## src/rtl/spi_cs_scheduler_if.sv

```systemverilog
// Bundles the client request/response side and the SPI_master side of spi_cs_scheduler.
// The scheduler takes the slave modport; whatever drives the requests and models SPI_master takes master.
interface spi_cs_scheduler_if #(
  parameter int NUM_REQ = 4,
  parameter int DATA_W  = 8
);
  logic [NUM_REQ-1:0]        req;
  logic [NUM_REQ*DATA_W-1:0] req_data;
  logic [NUM_REQ-1:0]        gnt;
  logic [NUM_REQ-1:0]        done;
  logic [DATA_W-1:0]         rsp_data;
  logic                      timeout_err;
  logic [NUM_REQ-1:0]        m_chip_sel;
  logic [DATA_W-1:0]         m_tx_data;
  logic                      m_start;
  logic                      m_done;
  logic [DATA_W-1:0]         m_rx_data;

  modport slave (
    input  req, req_data, m_done, m_rx_data,
    output gnt, done, rsp_data, timeout_err, m_chip_sel, m_tx_data, m_start
  );

  modport master (
    output req, req_data, m_done, m_rx_data,
    input  gnt, done, rsp_data, timeout_err, m_chip_sel, m_tx_data, m_start
  );
endinterface

```

## src/rtl/spi_cs_scheduler.sv

```systemverilog
// Round-robin arbiter and transfer sequencer sharing one SPI_master among NUM_REQ clients.
// Each transfer walks SETUP, START, WAIT, HOLD and GAP, with a saturating abort timer in WAIT.
module spi_cs_scheduler #(
  parameter int NUM_REQ = 4,
  parameter int DATA_W  = 8,
  parameter int GAP_CYC = 2,
  parameter int TIMEOUT = 255
) (
  input  logic              clk,
  input  logic              reset,
  spi_cs_scheduler_if.slave bus
);

  localparam int IDX_W = (NUM_REQ > 1) ? $clog2(NUM_REQ) : 1;
  localparam int TMR_W = $clog2(TIMEOUT + 1);
  localparam int GAP_W = $clog2(GAP_CYC + 1);

  typedef enum logic [2:0] {
    ST_IDLE,
    ST_SETUP,
    ST_START,
    ST_WAIT,
    ST_HOLD,
    ST_GAP
  } state_e;

  state_e             state_q, state_d;
  logic [IDX_W-1:0]   idx_q, idx_d;
  logic [IDX_W-1:0]   rr_ptr_q, rr_ptr_d;
  logic [DATA_W-1:0]  tx_q, tx_d;
  logic [DATA_W-1:0]  rx_q, rx_d;
  logic               abort_q, abort_d;
  logic [TMR_W-1:0]   timer_q, timer_d;
  logic [GAP_W-1:0]   gap_q, gap_d;

  logic               win_found;
  logic [IDX_W-1:0]   win_idx;
  logic [IDX_W-1:0]   cand;
  logic [TMR_W-1:0]   timer_inc;
  logic [NUM_REQ-1:0] sel;
  logic               cs_on;

  // Search requests starting at rr_ptr and wrapping; the first set bit wins.
  // NOTE: every variable an always_comb writes gets a default first, so no path can leave it
  // holding its old value and infer a latch.
  always_comb begin
    win_found = 1'b0;
    win_idx   = '0;
    cand      = '0;
    for (int k = 0; k < NUM_REQ; k++) begin
      cand = IDX_W'((int'(rr_ptr_q) + k) % NUM_REQ);
      if (!win_found && bus.req[cand]) begin
        win_found = 1'b1;
        win_idx   = cand;
      end
    end
  end

  always_comb begin
    state_d   = state_q;
    idx_d     = idx_q;
    rr_ptr_d  = rr_ptr_q;
    tx_d      = tx_q;
    rx_d      = rx_q;
    abort_d   = abort_q;
    timer_d   = timer_q;
    gap_d     = gap_q;
    timer_inc = (timer_q == TMR_W'(TIMEOUT)) ? timer_q : timer_q + 1'b1;

    case (state_q)
      ST_IDLE: begin
        if (win_found) begin
          idx_d    = win_idx;
          tx_d     = bus.req_data[int'(win_idx)*DATA_W +: DATA_W];
          rr_ptr_d = (int'(win_idx) == NUM_REQ - 1) ? '0 : win_idx + 1'b1;
          state_d  = ST_SETUP;
        end
      end
      ST_SETUP: state_d = ST_START;
      ST_START: begin
        timer_d = '0;
        abort_d = 1'b0;
        rx_d    = '0;
        state_d = ST_WAIT;
      end
      ST_WAIT: begin
        timer_d = timer_inc;
        // A completion on the final permitted cycle beats the abort.
        if (bus.m_done) begin
          rx_d    = bus.m_rx_data;
          state_d = ST_HOLD;
        end else if (timer_inc == TMR_W'(TIMEOUT)) begin
          rx_d    = '0;
          abort_d = 1'b1;
          state_d = ST_HOLD;
        end
      end
      ST_HOLD: begin
        gap_d   = '0;
        state_d = ST_GAP;
      end
      ST_GAP: begin
        if (gap_q == GAP_W'(GAP_CYC - 1)) state_d = ST_IDLE;
        else                              gap_d   = gap_q + 1'b1;
      end
      default: state_d = ST_IDLE;
    endcase
  end

  // NOTE: state registers use non-blocking assignments so every flop samples the values
  // from before the edge, independent of statement order.
  always_ff @(posedge clk) begin
    if (reset) begin
      state_q  <= ST_IDLE;
      idx_q    <= '0;
      rr_ptr_q <= '0;
      tx_q     <= '0;
      rx_q     <= '0;
      abort_q  <= 1'b0;
      timer_q  <= '0;
      gap_q    <= '0;
    end else begin
      state_q  <= state_d;
      idx_q    <= idx_d;
      rr_ptr_q <= rr_ptr_d;
      tx_q     <= tx_d;
      rx_q     <= rx_d;
      abort_q  <= abort_d;
      timer_q  <= timer_d;
      gap_q    <= gap_d;
    end
  end

  always_comb begin
    sel        = '0;
    sel[idx_q] = 1'b1;
  end

  // Outputs decode from the registered state, so they clear in the cycle after a reset edge.
  assign cs_on           = (state_q == ST_SETUP) || (state_q == ST_START) ||
                           (state_q == ST_WAIT)  || (state_q == ST_HOLD);
  assign bus.gnt         = cs_on ? sel : '0;
  assign bus.m_chip_sel  = cs_on ? sel : '0;
  assign bus.m_start     = (state_q == ST_START);
  assign bus.m_tx_data   = tx_q;
  assign bus.done        = (state_q == ST_HOLD) ? sel : '0;
  assign bus.rsp_data    = (state_q == ST_HOLD) ? rx_q : '0;
  assign bus.timeout_err = (state_q == ST_HOLD) && abort_q;

endmodule

```

## src/flat_wrapper.sv

```systemverilog
// flat-port wrapper written by rule: the top's interface ports become plain ports
module spi_cs_scheduler_flat 
#(
  parameter int NUM_REQ = 4,
  parameter int DATA_W  = 8,
  parameter int GAP_CYC = 2,
  parameter int TIMEOUT = 255
)
  (clk, reset, bus_req, bus_req_data, bus_m_done, bus_m_rx_data, bus_gnt, bus_done, bus_rsp_data, bus_timeout_err, bus_m_chip_sel, bus_m_tx_data, bus_m_start);
  spi_cs_scheduler_if #(.NUM_REQ(NUM_REQ), .DATA_W(DATA_W)) bus_i ();
  input  logic clk;
  input  logic reset;
  input wire logic [$bits(bus_i.req)-1:0] bus_req;
  input wire logic [$bits(bus_i.req_data)-1:0] bus_req_data;
  input wire logic [$bits(bus_i.m_done)-1:0] bus_m_done;
  input wire logic [$bits(bus_i.m_rx_data)-1:0] bus_m_rx_data;
  output wire logic [$bits(bus_i.gnt)-1:0] bus_gnt;
  output wire logic [$bits(bus_i.done)-1:0] bus_done;
  output wire logic [$bits(bus_i.rsp_data)-1:0] bus_rsp_data;
  output wire logic [$bits(bus_i.timeout_err)-1:0] bus_timeout_err;
  output wire logic [$bits(bus_i.m_chip_sel)-1:0] bus_m_chip_sel;
  output wire logic [$bits(bus_i.m_tx_data)-1:0] bus_m_tx_data;
  output wire logic [$bits(bus_i.m_start)-1:0] bus_m_start;
  assign bus_i.req = bus_req;
  assign bus_i.req_data = bus_req_data;
  assign bus_i.m_done = bus_m_done;
  assign bus_i.m_rx_data = bus_m_rx_data;
  assign bus_gnt = bus_i.gnt;
  assign bus_done = bus_i.done;
  assign bus_rsp_data = bus_i.rsp_data;
  assign bus_timeout_err = bus_i.timeout_err;
  assign bus_m_chip_sel = bus_i.m_chip_sel;
  assign bus_m_tx_data = bus_i.m_tx_data;
  assign bus_m_start = bus_i.m_start;
  spi_cs_scheduler #(.NUM_REQ(NUM_REQ), .DATA_W(DATA_W), .GAP_CYC(GAP_CYC), .TIMEOUT(TIMEOUT)) u_core (.clk(clk), .reset(reset), .bus(bus_i));
endmodule
```

## config.mk

```make
export PLATFORM = ihp-sg13g2
export DESIGN_NAME = spi_cs_scheduler_flat
export DESIGN_NICKNAME = d
export VERILOG_FILES = /design/src/rtl/spi_cs_scheduler_if.sv /design/src/rtl/spi_cs_scheduler.sv /design/src/flat_wrapper.sv
export SDC_FILE = /design/constraint.sdc
export NUM_CORES = 1
export LEC_CHECK = 0
export ABC_CLOCK_PERIOD_IN_PS = 1350
export BUFFER_PORTS_ARGS = -buffer_cell sg13g2_buf_1
export CELL_PAD_IN_SITES_DETAIL_PLACEMENT = 0
export CELL_PAD_IN_SITES_GLOBAL_PLACEMENT = 1
export CORE_MARGIN = 25
export CORE_UTILIZATION = 40
export CTS_CLUSTER_DIAMETER = 120
export DETAILED_ROUTE_END_ITERATION = 12
export PLACE_DENSITY_LB_ADDON = 0.1
export SKIP_LAST_GASP = 1
export SYNTH_ARGS = -nofsm -noshare
export SYNTH_HDL_FRONTEND = slang
export SYNTH_SLANG_ARGS = --single-unit
```

## constraint.sdc

```tcl
create_clock -name clk -period 1.35 [get_ports clk]
set_input_delay 0.3375 -clock clk [delete_from_list [all_inputs] [get_ports clk]]
set_output_delay 0.3375 -clock clk [all_outputs]
set_load 0.02 [all_outputs]
```

## ihp-sg13g2_excerpts/config.mk

```make
# From ihp-sg13g2/config.mk (excerpt)
# A value set with ?= is a default, which the design's own settings replace.
export DONT_USE_CELLS += \
sg13g2_lgcp_1 \
sg13g2_sighold \
sg13g2_slgcp_1 \
sg13g2_dfrbp_2
export MIN_ROUTING_LAYER    ?= Metal2
export MAX_ROUTING_LAYER    ?= Metal5
```

## ihp-sg13g2_excerpts/tech.lef

```lef
# From ihp-sg13g2/lef/sg13g2_tech.lef (excerpt)
LAYER Metal2
  TYPE ROUTING ;
  DIRECTION VERTICAL ;
  PITCH 0.48 ;
  WIDTH 0.20 ;
END Metal2
LAYER Metal3
  TYPE ROUTING ;
  DIRECTION HORIZONTAL ;
  PITCH 0.42 ;
  WIDTH 0.20 ;
END Metal3
LAYER Metal4
  TYPE ROUTING ;
  DIRECTION VERTICAL ;
  PITCH 0.48 ;
  WIDTH 0.20 ;
END Metal4
LAYER Metal5
  TYPE ROUTING ;
  DIRECTION HORIZONTAL ;
  PITCH 0.42 ;
  WIDTH 0.20 ;
END Metal5
# From ihp-sg13g2/lef/sg13g2_stdcell.lef (excerpt)
SITE CoreSite
  CLASS CORE ;
  SIZE 0.48 BY 3.78 ;
END CoreSite
```

## ihp-sg13g2_excerpts/setRC.tcl

```tcl
# From ihp-sg13g2/setRC.tcl (excerpt)
# Resistance in kohm and capacitance in pF, per um of wire. Final timing uses extracted values instead.
set_layer_rc -layer Metal2 -resistance 2.53519E-03 -capacitance 1.69121E-04
set_layer_rc -layer Metal3 -resistance 1.54329E-03 -capacitance 1.82832E-04
set_layer_rc -layer Metal4 -resistance 6.31424E-04 -capacitance 1.66454E-04
set_layer_rc -layer Metal5 -resistance 6.84051E-04 -capacitance 8.57431E-05
set_wire_rc -signal -resistance 2.07259E-03 -capacitance 1.73072E-04
set_wire_rc -clock -resistance 2.48603E-03 -capacitance 1.44812E-04
```

## ihp-sg13g2_excerpts/cells.lib

```liberty
/* Parts of the Liberty data used for synthesis and timing (excerpt, values as in the source).
   Cells: for some kinds of gate, the type with the most instances after synthesis of run 1. It also
   covers part of the worst setup path after synthesis of run 1. Some of that path's arcs have their
   delay table, with only the index points near the path's slews and loads. Of an arc's conditions,
   only those that set its delay on the path are kept. Other cells, attributes and tables are
   omitted. */
/* ihp-sg13g2/lib/sg13g2_stdcell_typ_1p20V_25C.lib */
library (sg13g2_stdcell_typ_1p20V_25C) {
  delay_model : table_lookup;
  capacitive_load_unit (1,pf);
  leakage_power_unit : "1pW";
  time_unit : "1ns";
  voltage_unit : "1V";
  input_threshold_pct_fall : 50;
  input_threshold_pct_rise : 50;
  nom_temperature : 25;
  nom_voltage : 1.2;
  output_threshold_pct_fall : 50;
  output_threshold_pct_rise : 50;
  slew_lower_threshold_pct_fall : 20;
  slew_lower_threshold_pct_rise : 20;
  slew_upper_threshold_pct_fall : 80;
  slew_upper_threshold_pct_rise : 80;
  operating_conditions (sg13g2_stdcell_typ_1p20V_25C) {
    process : 1;
    temperature : 25;
    voltage : 1.2;
  }
  lu_table_template (TIMING_DELAY_7x7ds1) {
    variable_1 : input_net_transition;
    variable_2 : total_output_net_capacitance;
  }
  cell (sg13g2_a21oi_1) {
    area : 9.072;
    cell_leakage_power : 114.477;
    pin (Y) {
      direction : "output";
      function : "!((A1*A2)+B1)";
      max_capacitance : 0.3;
    }
    pin (A1) {
      direction : "input";
      capacitance : 0.00301392;
    }
    pin (A2) {
      direction : "input";
      capacitance : 0.00304949;
    }
    pin (B1) {
      direction : "input";
      capacitance : 0.00287829;
    }
  }
  cell (sg13g2_buf_1) {
    area : 7.2576;
    pin (X) {
      direction : "output";
      function : "A";
      max_capacitance : 0.3;
      timing () {
        related_pin : "A";
        timing_sense : positive_unate;
        timing_type : combinational;
        cell_rise (TIMING_DELAY_7x7ds1) {
          index_1 ("0.0186, 0.0966, 0.174, 0.3294, 0.6408");
          index_2 ("0.001, 0.0234, 0.039");
          values ( \
            "0.0497009, 0.115315, 0.158891", \
            "0.0829743, 0.149228, 0.192875", \
            "0.103788, 0.170779, 0.214343", \
            "0.132908, 0.202704, 0.246186", \
            "0.172056, 0.249008, 0.292117" \
          );
        }
      }
    }
    pin (A) {
      direction : "input";
      capacitance : 0.00226339;
    }
  }
  cell (sg13g2_dfrbpq_1) {
    area : 48.9888;
    cell_leakage_power : 510.516;
    pin (Q) {
      direction : "output";
      function : "IQ";
      max_capacitance : 0.3;
      timing () {
        related_pin : "CLK";
        timing_sense : non_unate;
        timing_type : rising_edge;
        cell_rise (TIMING_DELAY_7x7ds1) {
          index_1 ("0.0186, 0.0966");
          index_2 ("0.001, 0.0234");
          values ( \
            "0.156312, 0.221556", \
            "0.193883, 0.259702" \
          );
        }
      }
    }
    pin (CLK) {
      direction : "input";
      capacitance : 0.00276968;
    }
    pin (D) {
      direction : "input";
      capacitance : 0.00141962;
    }
    pin (RESET_B) {
      direction : "input";
      capacitance : 0.00508666;
    }
    ff (IQ,IQN) {
      clear : "RESET_B'";
      clocked_on : "CLK";
      next_state : "D";
    }
  }
  cell (sg13g2_inv_1) {
    area : 5.4432;
    cell_leakage_power : 63.0032;
    pin (Y) {
      direction : "output";
      function : "!(A)";
      max_capacitance : 0.3;
    }
    pin (A) {
      direction : "input";
      capacitance : 0.00286745;
    }
  }
  cell (sg13g2_nand3_1) {
    area : 9.072;
    cell_leakage_power : 87.1848;
    pin (Y) {
      direction : "output";
      function : "!(A*B*C)";
      max_capacitance : 0.3;
    }
    pin (A) {
      direction : "input";
      capacitance : 0.00287977;
    }
    pin (B) {
      direction : "input";
      capacitance : 0.00300949;
    }
    pin (C) {
      direction : "input";
      capacitance : 0.00297917;
    }
  }
  cell (sg13g2_nor2_1) {
    area : 7.2576;
    pin (Y) {
      direction : "output";
      function : "!(A+B)";
      max_capacitance : 0.3;
      timing () {
        related_pin : "A";
        timing_sense : negative_unate;
        timing_type : combinational;
        cell_fall (TIMING_DELAY_7x7ds1) {
          index_1 ("0.0186, 0.0966, 0.174");
          index_2 ("0.001, 0.0234, 0.039");
          values ( \
            "0.025147, 0.0766595, 0.111257", \
            "0.0514367, 0.123247, 0.160424", \
            "0.0665129, 0.158645, 0.202051" \
          );
        }
      }
    }
    pin (A) {
      direction : "input";
      capacitance : 0.00304068;
    }
    pin (B) {
      direction : "input";
      capacitance : 0.00291906;
    }
  }
  cell (sg13g2_nor3_1) {
    area : 9.072;
    pin (Y) {
      direction : "output";
      function : "!(A+B+C)";
      max_capacitance : 0.3;
      timing () {
        related_pin : "C";
        timing_sense : negative_unate;
        timing_type : combinational;
        cell_rise (TIMING_DELAY_7x7ds1) {
          index_1 ("0.0186, 0.0966, 0.174");
          index_2 ("0.001, 0.0234, 0.039");
          values ( \
            "0.05497, 0.255903, 0.392517", \
            "0.079928, 0.28532, 0.42247", \
            "0.0963977, 0.315647, 0.452484" \
          );
        }
      }
    }
    pin (A) {
      direction : "input";
      capacitance : 0.00301098;
    }
    pin (B) {
      direction : "input";
      capacitance : 0.00302226;
    }
    pin (C) {
      direction : "input";
      capacitance : 0.00289876;
    }
  }
  cell (sg13g2_o21ai_1) {
    area : 9.072;
    cell_leakage_power : 126.64;
    pin (Y) {
      direction : "output";
      function : "!((A1+A2)*B1)";
      max_capacitance : 0.3;
    }
    pin (A1) {
      direction : "input";
      capacitance : 0.00337155;
    }
    pin (A2) {
      direction : "input";
      capacitance : 0.0033406;
    }
    pin (B1) {
      direction : "input";
      capacitance : 0.00320963;
    }
  }
  cell (sg13g2_xnor2_1) {
    area : 14.5152;
    pin (Y) {
      direction : "output";
      function : "!(A^B)";
      max_capacitance : 0.3;
      timing () {
        related_pin : "B";
        timing_sense : positive_unate;
        timing_type : combinational;
        when : "A";
        cell_fall (TIMING_DELAY_7x7ds1) {
          index_1 ("0.0186, 0.0966, 0.174");
          index_2 ("0.001, 0.0234");
          values ( \
            "0.0719399, 0.16319", \
            "0.103958, 0.197621", \
            "0.124748, 0.219568" \
          );
        }
      }
    }
    pin (A) {
      direction : "input";
      capacitance : 0.00562179;
    }
    pin (B) {
      direction : "input";
      capacitance : 0.00508831;
    }
  }
}
```

Use of the excerpt's cells after synthesis of run 1
{ "synth_cell_usage": {"columns": ["cell", "count", "area_um2"], "rows": [
  ["a21oi_1", 37, 335.7],
  ["dfrbpq_1", 34, 1665.6],
  ["inv_1", 27, 147.0],
  ["nand3_1", 23, 208.7],
  ["o21ai_1", 20, 181.4],
  ["nor2_1", 19, 137.9],
  ["nor3_1", 12, 108.9],
  ["buf_1", 9, 65.3],
  ["xnor2_1", 1, 14.5],
  ["other types (22)", 114, 1259.1],
  ["all cells", 296, 4124.0]
]} }

Cell delays on the worst setup path before layout of run 1
OpenSTA, ideal clock, no wires.
{ "synth_launch": {"kind": "flip-flop to output port", "launch_clock_arrival_ns": 0.0000} }
{ "synth_arcs": {"columns": ["cell", "arc", "edge_in_out", "input_transition_ns", "load_pF", "cell_delay_ns"], "rows": [
  ["dfrbpq_1", "CLK to Q", "rise to rise", 0.0000, 0.0080, 0.1678],
  ["buf_1", "A to X", "rise to rise", 0.0442, 0.0286, 0.1409],
  ["nor2_1", "A to Y", "rise to fall", 0.1246, 0.0080, 0.0817],
  ["xnor2_1", "B to Y", "fall to fall", 0.0551, 0.0120, 0.1324],
  ["nor3_1", "C to Y", "fall to rise", 0.0914, 0.0223, 0.2732],
  ["buf_1", "A to X", "rise to rise", 0.3110, 0.0200, 0.1884]
]} }
{ "synth_capture": {"t_arrival_ns": 0.9845, "t_required_ns": 1.0125, "slack_ns": 0.0280} }

==> results.json, run 1 <==
{
  "status": "finished clean",
  "fin_cells": 443,
  "antenna_found_initial": 0,
  "crit_fanout": 6,
  "dp_slack_ns": -0.01732,
  "drv_fanout": 0,
  "tns_ns": 0,
  "avgViaCountPerCell": 5.343,
  "numPortBuffers": 76,
  "num_rows": 26,
  "worstReg2RegStart": "u_core.state_q[2]",
  "grt_pass1_vias": 2407,
  "clock.fmax_mhz": 771.7,
  "clk_pin_slew_worst_paths_ns": 0.04,
  "mostFrequentLayoutCells": "buf_1 (91), a21oi_1 (37), tiehi (34)",
  "die_y_um": 151.5,
  "grt_max_degree": 9,
  "synth-compound-area-share": 0.1817,
  "synth_area_mm2": 0.004124,
  "vias": 2367,
  "place.gp.congestion": 0.5296,
  "cts_buffers": 9,
  "crit_path_end_kind": "output port",
  "placed_cells": 422,
  "peakVddDrop_mv": 8.868,
  "synth_seq_cells": 34,
  "grt_pass1_wl_um": 14900,
  "routedLengthmetal2_um": 5089,
  "p_leak_uw": 0.3006,
  "r2r_end": "u_core.bus.m_tx_data[4]",
  "cts_sinks": 34,
  "syn_inst": 296,
  "yosysWarningCount": 1,
  "synth_xor_area_frac": 0.003520,
  "cts_tree": "built",
  "worst-endpoint-required_ns": 1.01,
  "finalHoldViolations": 0,
  "min_period_over_period": 0.9599,
  "route.detailed.drc": 0,
  "final_common_cell": "buf_1",
  "coreArea_mm2": 0.009907,
  "post-route-min-period_ns": 1.296,
  "hpwl_um": 8055,
  "ios": 77,
  "wl_per_cell_um": 21.87,
  "crit_end": "bus_done[0]",
  "area_delta_synth_final_pct": 29.78,
  "syn_area_per_cell_um2": 13.93,
  "synth.mux.area_fraction": 0,
  "worst_pin_slew_ns": 0.2369,
  "reg2reg_setup_slack_ns": 0.13,
  "power.total_uw": 2521,
  "ys_types": 31,
  "netlist_top_cells_area": "dfrbpq_1 (40%), a21oi_1 (8.1%), and3_1 (5.5%), nand3_1 (5.1%), o21ai_1 (4.4%)",
  "cts_root_buf": "buf_4",
  "postLayoutCoreUtil": 0.5403,
  "start_util": 0.4163,
  "path_class": "flip-flop to output port",
  "yosys.area.top_type": "dfrbpq_1",
  "nNetsFinal": 486,
  "skew_ns": 0.003980,
  "synth_comb_area_leader": "simple AND/OR/NAND/NOR gates",
  "worstHoldPathType": "flip-flop to flip-flop",
  "yosysSeqAreaShare": 0.4039,
  "dieArea_mm2": 0.02296,
  "drt_iter0_drc": 199,
  "clk_latency_ns": 0.22,
  "globalRouteOverflowTotal": 0,
  "cp-start-kind": "flip-flop",
  "die_x_um": 151.5,
  "maxCapViolations": 0,
  "critPathLaunch": "u_core.state_q[2]",
  "dr_wl_metal3_um": 4451,
  "relSlewSlack": 0.9055,
  "wl_metal4_um": 150,
  "setup_violations": 0,
  "drive_gt1_frac": 0.1196,
  "powerDensity_mw_per_mm2": 471.1,
  "synth_simple_gate_area_frac": 0.3172,
  "arrival_ns": 0.96,
  "synth_top_area_share": 0.4039,
  "worst_r2r_path_depth": 7,
  "setup_ws_ns": 0.05411,
  "clk_path_buf_depth": 2,
  "n_antenna_cell": 0,
  "highest_layer": "Metal4",
  "dr.pass1.iters": 4,
  "wl_um": 9690,
  "htree_levels": 3,
  "rsz0062_at_grt": "yes",
  "gr-usage-all-layers": 0.05705,
  "ant_nets": 0,
  "final_max_slew_viol_count": 0,
  "holdBufCountCts": 0,
  "taps": 0
}
==> kinds of logic (layout without fill, tap and decap cells) <==
family | after synthesis | in the layout
compound gates | 75 | 75
xor+xnor | 1 | 1
buf+inv | 49 | 163
flops | 34 | 34
other cells | 1 | 34
simple gates | 136 | 136
==> state kept, by name (all words and copies together), names as in the netlist <==
name and flops:
u_core.idx_q 2, u_core.state_q 3, u_core.bus.m_tx_data 8, u_core.abort_q 1, u_core.rr_ptr_q 2, u_core.timer_q 8
u_core.gap_q 2, u_core.rx_q 8
==> cell usage after synthesis, drive strengths merged <==
cell,instances
or2,1
nor2b,6
and4,3
nor2,19
tiehi,1
nor3,14
a21o,10
a21oi,38
nand4,4
buf,21
nand3b,3
or4,2
o21ai,20
nor4,3
nand3,23
xnor2,1
nand2,14
inv,28
dfrbpq,34
a221oi,4
nand2b,7
and3,18
and2,19
a22oi,3
==> timing repair <==
| action | in CTS | in global routing |
|---|---|---|
| gates resized for setup | 18 | 16 |
| endpoints found under the setup margin | 17 | 23 |
| pin swaps | 0 | 4 |
| setup buffers | 0 | 6 |
==> area by class of cell <==
| type | count | area (um^2) |
|---|---|---|
| Sequential cell | 34 | 1669 |
| Tie cell | 34 | 246.8 |
| Clock inverter | 6 | 32.66 |
| Multi-Input combinational cell | 212 | 2114 |
| Timing Repair Buffer | 120 | 1002 |
| Clock buffer | 9 | 130.6 |
| Fill cell | 614 | 4554 |
| Inverter | 28 | 157.9 |
==> power by group <==
| part | internal [uW] | switching, uW |
|---|---|---|
| combinational | 218 | 303 |
| sequential | 1460 | 37.1 |
| clock | 257 | 244 |
==> per-stage QoR <==
step	cell area, um^2	hold slack (ns)
after floorplan	4364	0.2678
after global placement	5010	0.2886
after detailed placement	5010	0.2953
after CTS	5211	0.3060
after global routing	5352	0.3084
final	5352	0.3027
==> critical path: stages, from the launching register on <==
cell and delay (ns):
dfrbpq_1 0.21, inv_4 0.05, nor2_1 0.10, nand2b_2 0.11, nor3_2 0.12, buf_2 0.13
==> routing by layer <==
metal,vias up,track usage
Metal1,1303,-
Metal2,1040,0.1422
Metal3,24,0.09155
Metal4,0,0
Metal5,-,0
==> worst min path at each step <==
stage | start | endpoint | depth (start not counted)
floorplan | u_core.gap_q[1] | u_core.gap_q[1] | 2
global placement | u_core.gap_q[1] | u_core.gap_q[1] | 2
detailed placement | u_core.abort_q | u_core.abort_q | 2
CTS | u_core.gap_q[1] | u_core.gap_q[1] | 2
global route | bus_m_rx_data[5] | u_core.rx_q[5] | 3
finish | u_core.abort_q | u_core.abort_q | 2
Note: power is estimated with default switching activity, not from simulation.
==> run 2: changes to the inputs <==
--- a/config.mk
+++ b/config.mk
@@ -10,10 +10,11 @@
 export CELL_PAD_IN_SITES_DETAIL_PLACEMENT = 0
 export CELL_PAD_IN_SITES_GLOBAL_PLACEMENT = 1
 export CORE_MARGIN = 25
-export CORE_UTILIZATION = 40
+export CORE_UTILIZATION = 35
 export CTS_CLUSTER_DIAMETER = 120
 export DETAILED_ROUTE_END_ITERATION = 12
 export PLACE_DENSITY_LB_ADDON = 0.1
+export REMOVE_ABC_BUFFERS = 1
 export SKIP_LAST_GASP = 1
 export SYNTH_ARGS = -nofsm -noshare
 export SYNTH_HDL_FRONTEND = slang
==> results.json, run 2 (synthesis results as in run 1) <==
{
  "status": "finished clean",
  "die_x_um": 158.6,
  "grt_pass1_wl_um": 15280,
  "taps": 0,
  "clock.fmax_mhz": 781.7,
  "hpwl_um": 7980,
  "setup_violations": 0,
  "num_rows": 28,
  "crit_fanout": 5,
  "powerDensity_mw_per_mm2": 475.4,
  "clk_latency_ns": 0.23,
  "grt_use_metal4": 0,
  "use_metal2": 0.1415,
  "fill_cells": 764,
  "crit_buf_inv": 1,
  "finalHoldViolations": 0,
  "clk_pin_slew_worst_paths_ns": 0.04,
  "grt_max_degree": 9,
  "dieArea_mm2": 0.02514,
  "path_class": "flip-flop to output port",
  "use_metal3": 0.07698,
  "numPortBuffers": 76,
  "vias": 2362,
  "route.detailed.drc": 0,
  "peakVddDrop_mv": 4.050,
  "cts_root_buf": "buf_4",
  "drv_fanout": 0,
  "ff_latch_area_mm2": 0.001671,
  "mostFrequentLayoutCells": "buf_1 (92), a21oi_1 (37), tiehi (34)",
  "nNetsFinal": 486,
  "drive_gt1_frac": 0.1174,
  "post-route-min-period_ns": 1.279,
  "worst-endpoint-required_ns": 1.01,
  "maxCapViolations": 0,
  "wl_um": 9727,
  "htree_levels": 3,
  "cp-start-kind": "flip-flop",
  "place_area_mm2": 0.004984,
  "holdBufCountCts": 0,
  "antenna_found_initial": 0,
  "skew_ns": 0.004250,
  "relSlewSlack": 0.9085,
  "crit_path_end_kind": "output port",
  "final_max_slew_viol_count": 0,
  "critPathMaxStageDelay_ns": 0.21,
  "final_common_cell": "buf_1",
  "start_util": 0.3608,
  "ant_nets": 0,
  "coreArea_mm2": 0.01143,
  "area_delta_synth_final_pct": 28.20,
  "busiest_layer": "Metal2",
  "die_y_um": 158.6,
  "cts_sinks": 34,
  "place.gp.congestion": 0.5143,
  "drt_iter0_drc": 122,
  "avgViaCountPerCell": 5.332,
  "worstHoldPathType": "flip-flop to flip-flop",
  "worst_pin_slew_ns": 0.2294,
  "globalRouteOverflowTotal": 0,
  "final_area_mm2": 0.005287,
  "critical_path.top_delay_family": "flip-flops",
  "min_period_over_period": 0.9476,
  "multi_input_area_mm2": 0.002110,
  "n_antenna_cell": 0,
  "power.total_uw": 2514,
  "rsz0062_at_grt": "yes",
  "ios": 77,
  "dr.pass1.iters": 4,
  "clk_path_buf_depth": 2,
  "cts_buffers": 9,
  "cts_tree": "built",
  "p_leak_uw": 0.3929,
  "arrival_ns": 0.94,
  "path_cells": "nor2_2 > xnor2_1 > nor3_2 > buf_1",
  "slowest_stage": "dfrbpq_2",
  "wl_per_cell_um": 21.96,
  "setup_ws_ns": 0.07077,
  "grt_pass1_vias": 2409,
  "gr-usage-all-layers": 0.05278,
  "dp_slack_ns": -0.01114
}
## run 2: changes by cell type in the layout (fill, tap and decap cells not counted)
cell and delta:
buf_1 +1, buf_2 +3, buf_8 -4, dfrbpq_1 -1, dfrbpq_2 +1, inv_2 +1, inv_4 -1, nor2_1 +1
nor2_2 -1
## run 2: routing by layer
layer   wire length [um]  part of all wire
Metal2              5669              0.58
Metal5                 0                 0
Metal3              3945              0.41
Metal4               112             0.012
## run 2: cell type report
type	count	share of cell area
multi-input combinational	212	0.3991
sequential	34	0.3161
timing repair buffer	120	0.1781
tie	34	0.04667
inverter	28	0.02917
clock buffer	9	0.02471
clock inverter	6	0.006177
## run 2: final timing paths
| check | start | to | slack, ns | cells past startpoint |
|---|---|---|---|---|
| setup / recovery | u_core.state_q[0] | bus_m_chip_sel[0] | 0.07 | 4 |
| hold / removal | u_core.gap_q[1] | u_core.gap_q[1] | 0.30 | 2 |
| setup reg to reg | u_core.state_q[1] | u_core.bus.m_tx_data[4] | 0.13 | 7 |
| hold reg to reg | u_core.gap_q[1] | u_core.gap_q[1] | 0.30 | 2 |
## run 2: power by group
part           internal (uW)  switching [uW]
clock network            258             263
registers               1460            39.1
logic                    200             292
total                   1920             594
## run 2: worst register-to-register path, delay by kind of cell, from the launching register on
kind / cells / stage delay [ns]
flip-flops: 1 / 0.22
buffers and inverters: 2 / 0.18
AO/OA/AOI/OAI: 2 / 0.34
AND/OR/NAND/NOR: 3 / 0.38
## run 2: stage by stage
step | TNS (ns) | hold slack [ns] | util | cells
2_1_floorplan | -4.448 | 0.2678 | - | 308
3_3_place_gp | 0 | 0.2934 | 0.4360 | 423
3_5_place_dp | -0.01118 | 0.2926 | 0.4360 | 423
4_1_cts | -0.02531 | 0.3046 | 0.4540 | 439
5_1_grt | -0.03384 | 0.3088 | 0.4625 | 443
6_report | 0 | 0.2991 | 0.4625 | 443
## run 2: timing repair
| item | CTS | global route |
|---|---|---|
| setup buffers | 1 | 4 |
| gates resized for setup | 16 | 16 |
| hold endpoints to repair | 0 | 0 |
| pin swaps | 0 | 4 |
| setup endpoints to repair | 19 | 29 |
==> run 3: changes to the inputs <==
--- a/config.mk
+++ b/config.mk
@@ -5,7 +5,7 @@
 export SDC_FILE = /design/constraint.sdc
 export NUM_CORES = 1
 export LEC_CHECK = 0
-export ABC_CLOCK_PERIOD_IN_PS = 1350
+export ABC_CLOCK_PERIOD_IN_PS = 1100
 export BUFFER_PORTS_ARGS = -buffer_cell sg13g2_buf_1
 export CELL_PAD_IN_SITES_DETAIL_PLACEMENT = 0
 export CELL_PAD_IN_SITES_GLOBAL_PLACEMENT = 1
==> constraint.sdc (replaced) <==
create_clock -name clk -period 1.1 [get_ports clk]
set_input_delay 0.275 -clock clk [delete_from_list [all_inputs] [get_ports clk]]
set_output_delay 0.275 -clock clk [all_outputs]
set_load 0.02 [all_outputs]
==> results.json, run 3 (synthesis results as in run 1) <==
{
  "globalRouteOverflowTotal": 0,
  "p_leak_uw": 0.3754,
  "final_max_slew_viol_count": 0,
  "cts_root_buf": "buf_4",
  "grt_pass1_wl_um": 15390,
  "place.gp.congestion": 0.5162,
  "clk_pin_slew_worst_paths_ns": 0.04,
  "gr-usage-all-layers": 0.05320,
  "n_antenna_cell": 0,
  "dr.pass1.iters": 4,
  "die_y_um": 158.6,
  "hold_depth": 3,
  "numPortBuffers": 76,
  "start_util": 0.3608,
  "arrival_ns": 0.91,
  "cts_sinks": 34,
  "final_area_mm2": 0.005955,
  "route.detailed.drc": 0,
  "path_class": "flip-flop to output port",
  "ios": 77,
  "post-route-min-period_ns": 1.187,
  "finalHoldViolations": 0,
  "cts_buffers": 9,
  "drt_iter0_drc": 110,
  "rsz0062_at_grt": "yes",
  "antenna_found_initial": 0,
  "cp-start-kind": "flip-flop",
  "drv_fanout": 0,
  "maxCapViolations": 0,
  "cts_tree": "built",
  "final_common_cell": "buf_1",
  "clock.fmax_mhz": 842.3,
  "setup_ws_ns": -0.08727,
  "setup_violations": 21,
  "worstHoldPathType": "primary input to flip-flop",
  "min_period_over_period": 1.079,
  "violations": "negative setup slack",
  "fin_cells": 472,
  "status": "finished, violations left",
  "ant_nets": 0,
  "mostFrequentLayoutCells": "buf_1 (97), a21oi_1 (36), tiehi (34)",
  "skew_ns": 0.004714,
  "clk_path_buf_depth": 2,
  "worst_pin_slew_ns": 0.2141,
  "vias": 2409,
  "placed_cells": 445,
  "area_delta_synth_final_pct": 44.39,
  "hpwl_um": 8187,
  "worst-endpoint-required_ns": 0.82,
  "grt_pass1_vias": 2386,
  "worst_r2r_path_depth": 6,
  "powerDensity_mw_per_mm2": 542.7,
  "place_area_mm2": 0.005227,
  "crit_path_end_kind": "output port",
  "relSlewSlack": 0.9146,
  "crit_fanout": 5,
  "grt_max_degree": 9,
  "wl_metal4_um": 154,
  "nNetsFinal": 515,
  "coreArea_mm2": 0.01143,
  "dr_wl_metal3_um": 3764,
  "num_rows": 28,
  "taps": 0,
  "wl_per_cell_um": 21.42,
  "die_x_um": 158.6,
  "tns_ns": -1.410,
  "htree_levels": 3,
  "wl_um": 10110,
  "drive_gt1_frac": 0.1822,
  "peakVddDrop_mv": 4.680,
  "dieArea_mm2": 0.02514,
  "clk_latency_ns": 0.22,
  "avgViaCountPerCell": 5.104,
  "routedLengthmetal2_um": 6192,
  "power.total_uw": 3231
}
run 3: changes by cell type in the layout (fill, tap and decap cells not counted), sizes merged:
| cell | before | now |
|---|---|---|
| buf | 129 | 158 |
run 3: worst paths after layout:
| path | startpoint | slack, ns | endpoint |
|---|---|---|---|
| max reg2reg | u_core.rr_ptr_q[1] | 0.04 | u_core.bus.m_tx_data[5] |
| min | bus_m_rx_data[6] | 0.27 | u_core.rx_q[6] |
| min reg2reg | u_core.gap_q[1] | 0.31 | u_core.gap_q[1] |
| max | u_core.state_q[1] | -0.09 | bus_m_chip_sel[0] |
run 3: where the power goes:
group / switching (uW) / internal [uW]
registers: 45.9 / 1800
clock network: 307 / 316
logic: 394 / 371
total: 747 / 2480
run 3: worst max-delay path, cell delays in order (launching register included):
cell and delay, ns:
dfrbpq_2 0.22, nor2_2 0.08, xnor2_1 0.15, nor3_2 0.11
buf_2 0.13
run 3: cell type report:
type,count,area (um^2)
Multi-Input combinational cell,212,2141
Timing Repair Buffer,149,1571
Sequential cell,34,1675
Tie cell,34,246.8
Clock buffer,9,130.6
Fill cell,682,5476
Inverter,28,157.9
Clock inverter,6,32.66
run 3: repair_timing:
item	in CTS	in global routing
endpoints found under the setup margin	28	43
pin swaps	14	17
setup buffers	6	7
resized for setup	49	26
hold buffers	0	0
run 3: per-stage QoR:
step / hold slack, ns / setup WS [ns] / util
after floorplan: 0.2678 / -0.6264 / -
after global placement: 0.2845 / -0.1638 / 0.4573
after detailed placement: 0.2887 / -0.1751 / 0.4573
after CTS: 0.2575 / -0.09142 / 0.4983
after global routing: 0.2465 / -0.1649 / 0.5210
final: 0.2687 / -0.08727 / 0.5210
run 3: routing by layer:
metal | global-route usage | vias to the layer above | part of all wire
Metal5 | 0 | - | 0
Metal4 | 0 | 0 | 0.015
Metal2 | 0.1480 | 1017 | 0.61
Metal3 | 0.07344 | 32 | 0.37
Metal1 | - | 1360 | -
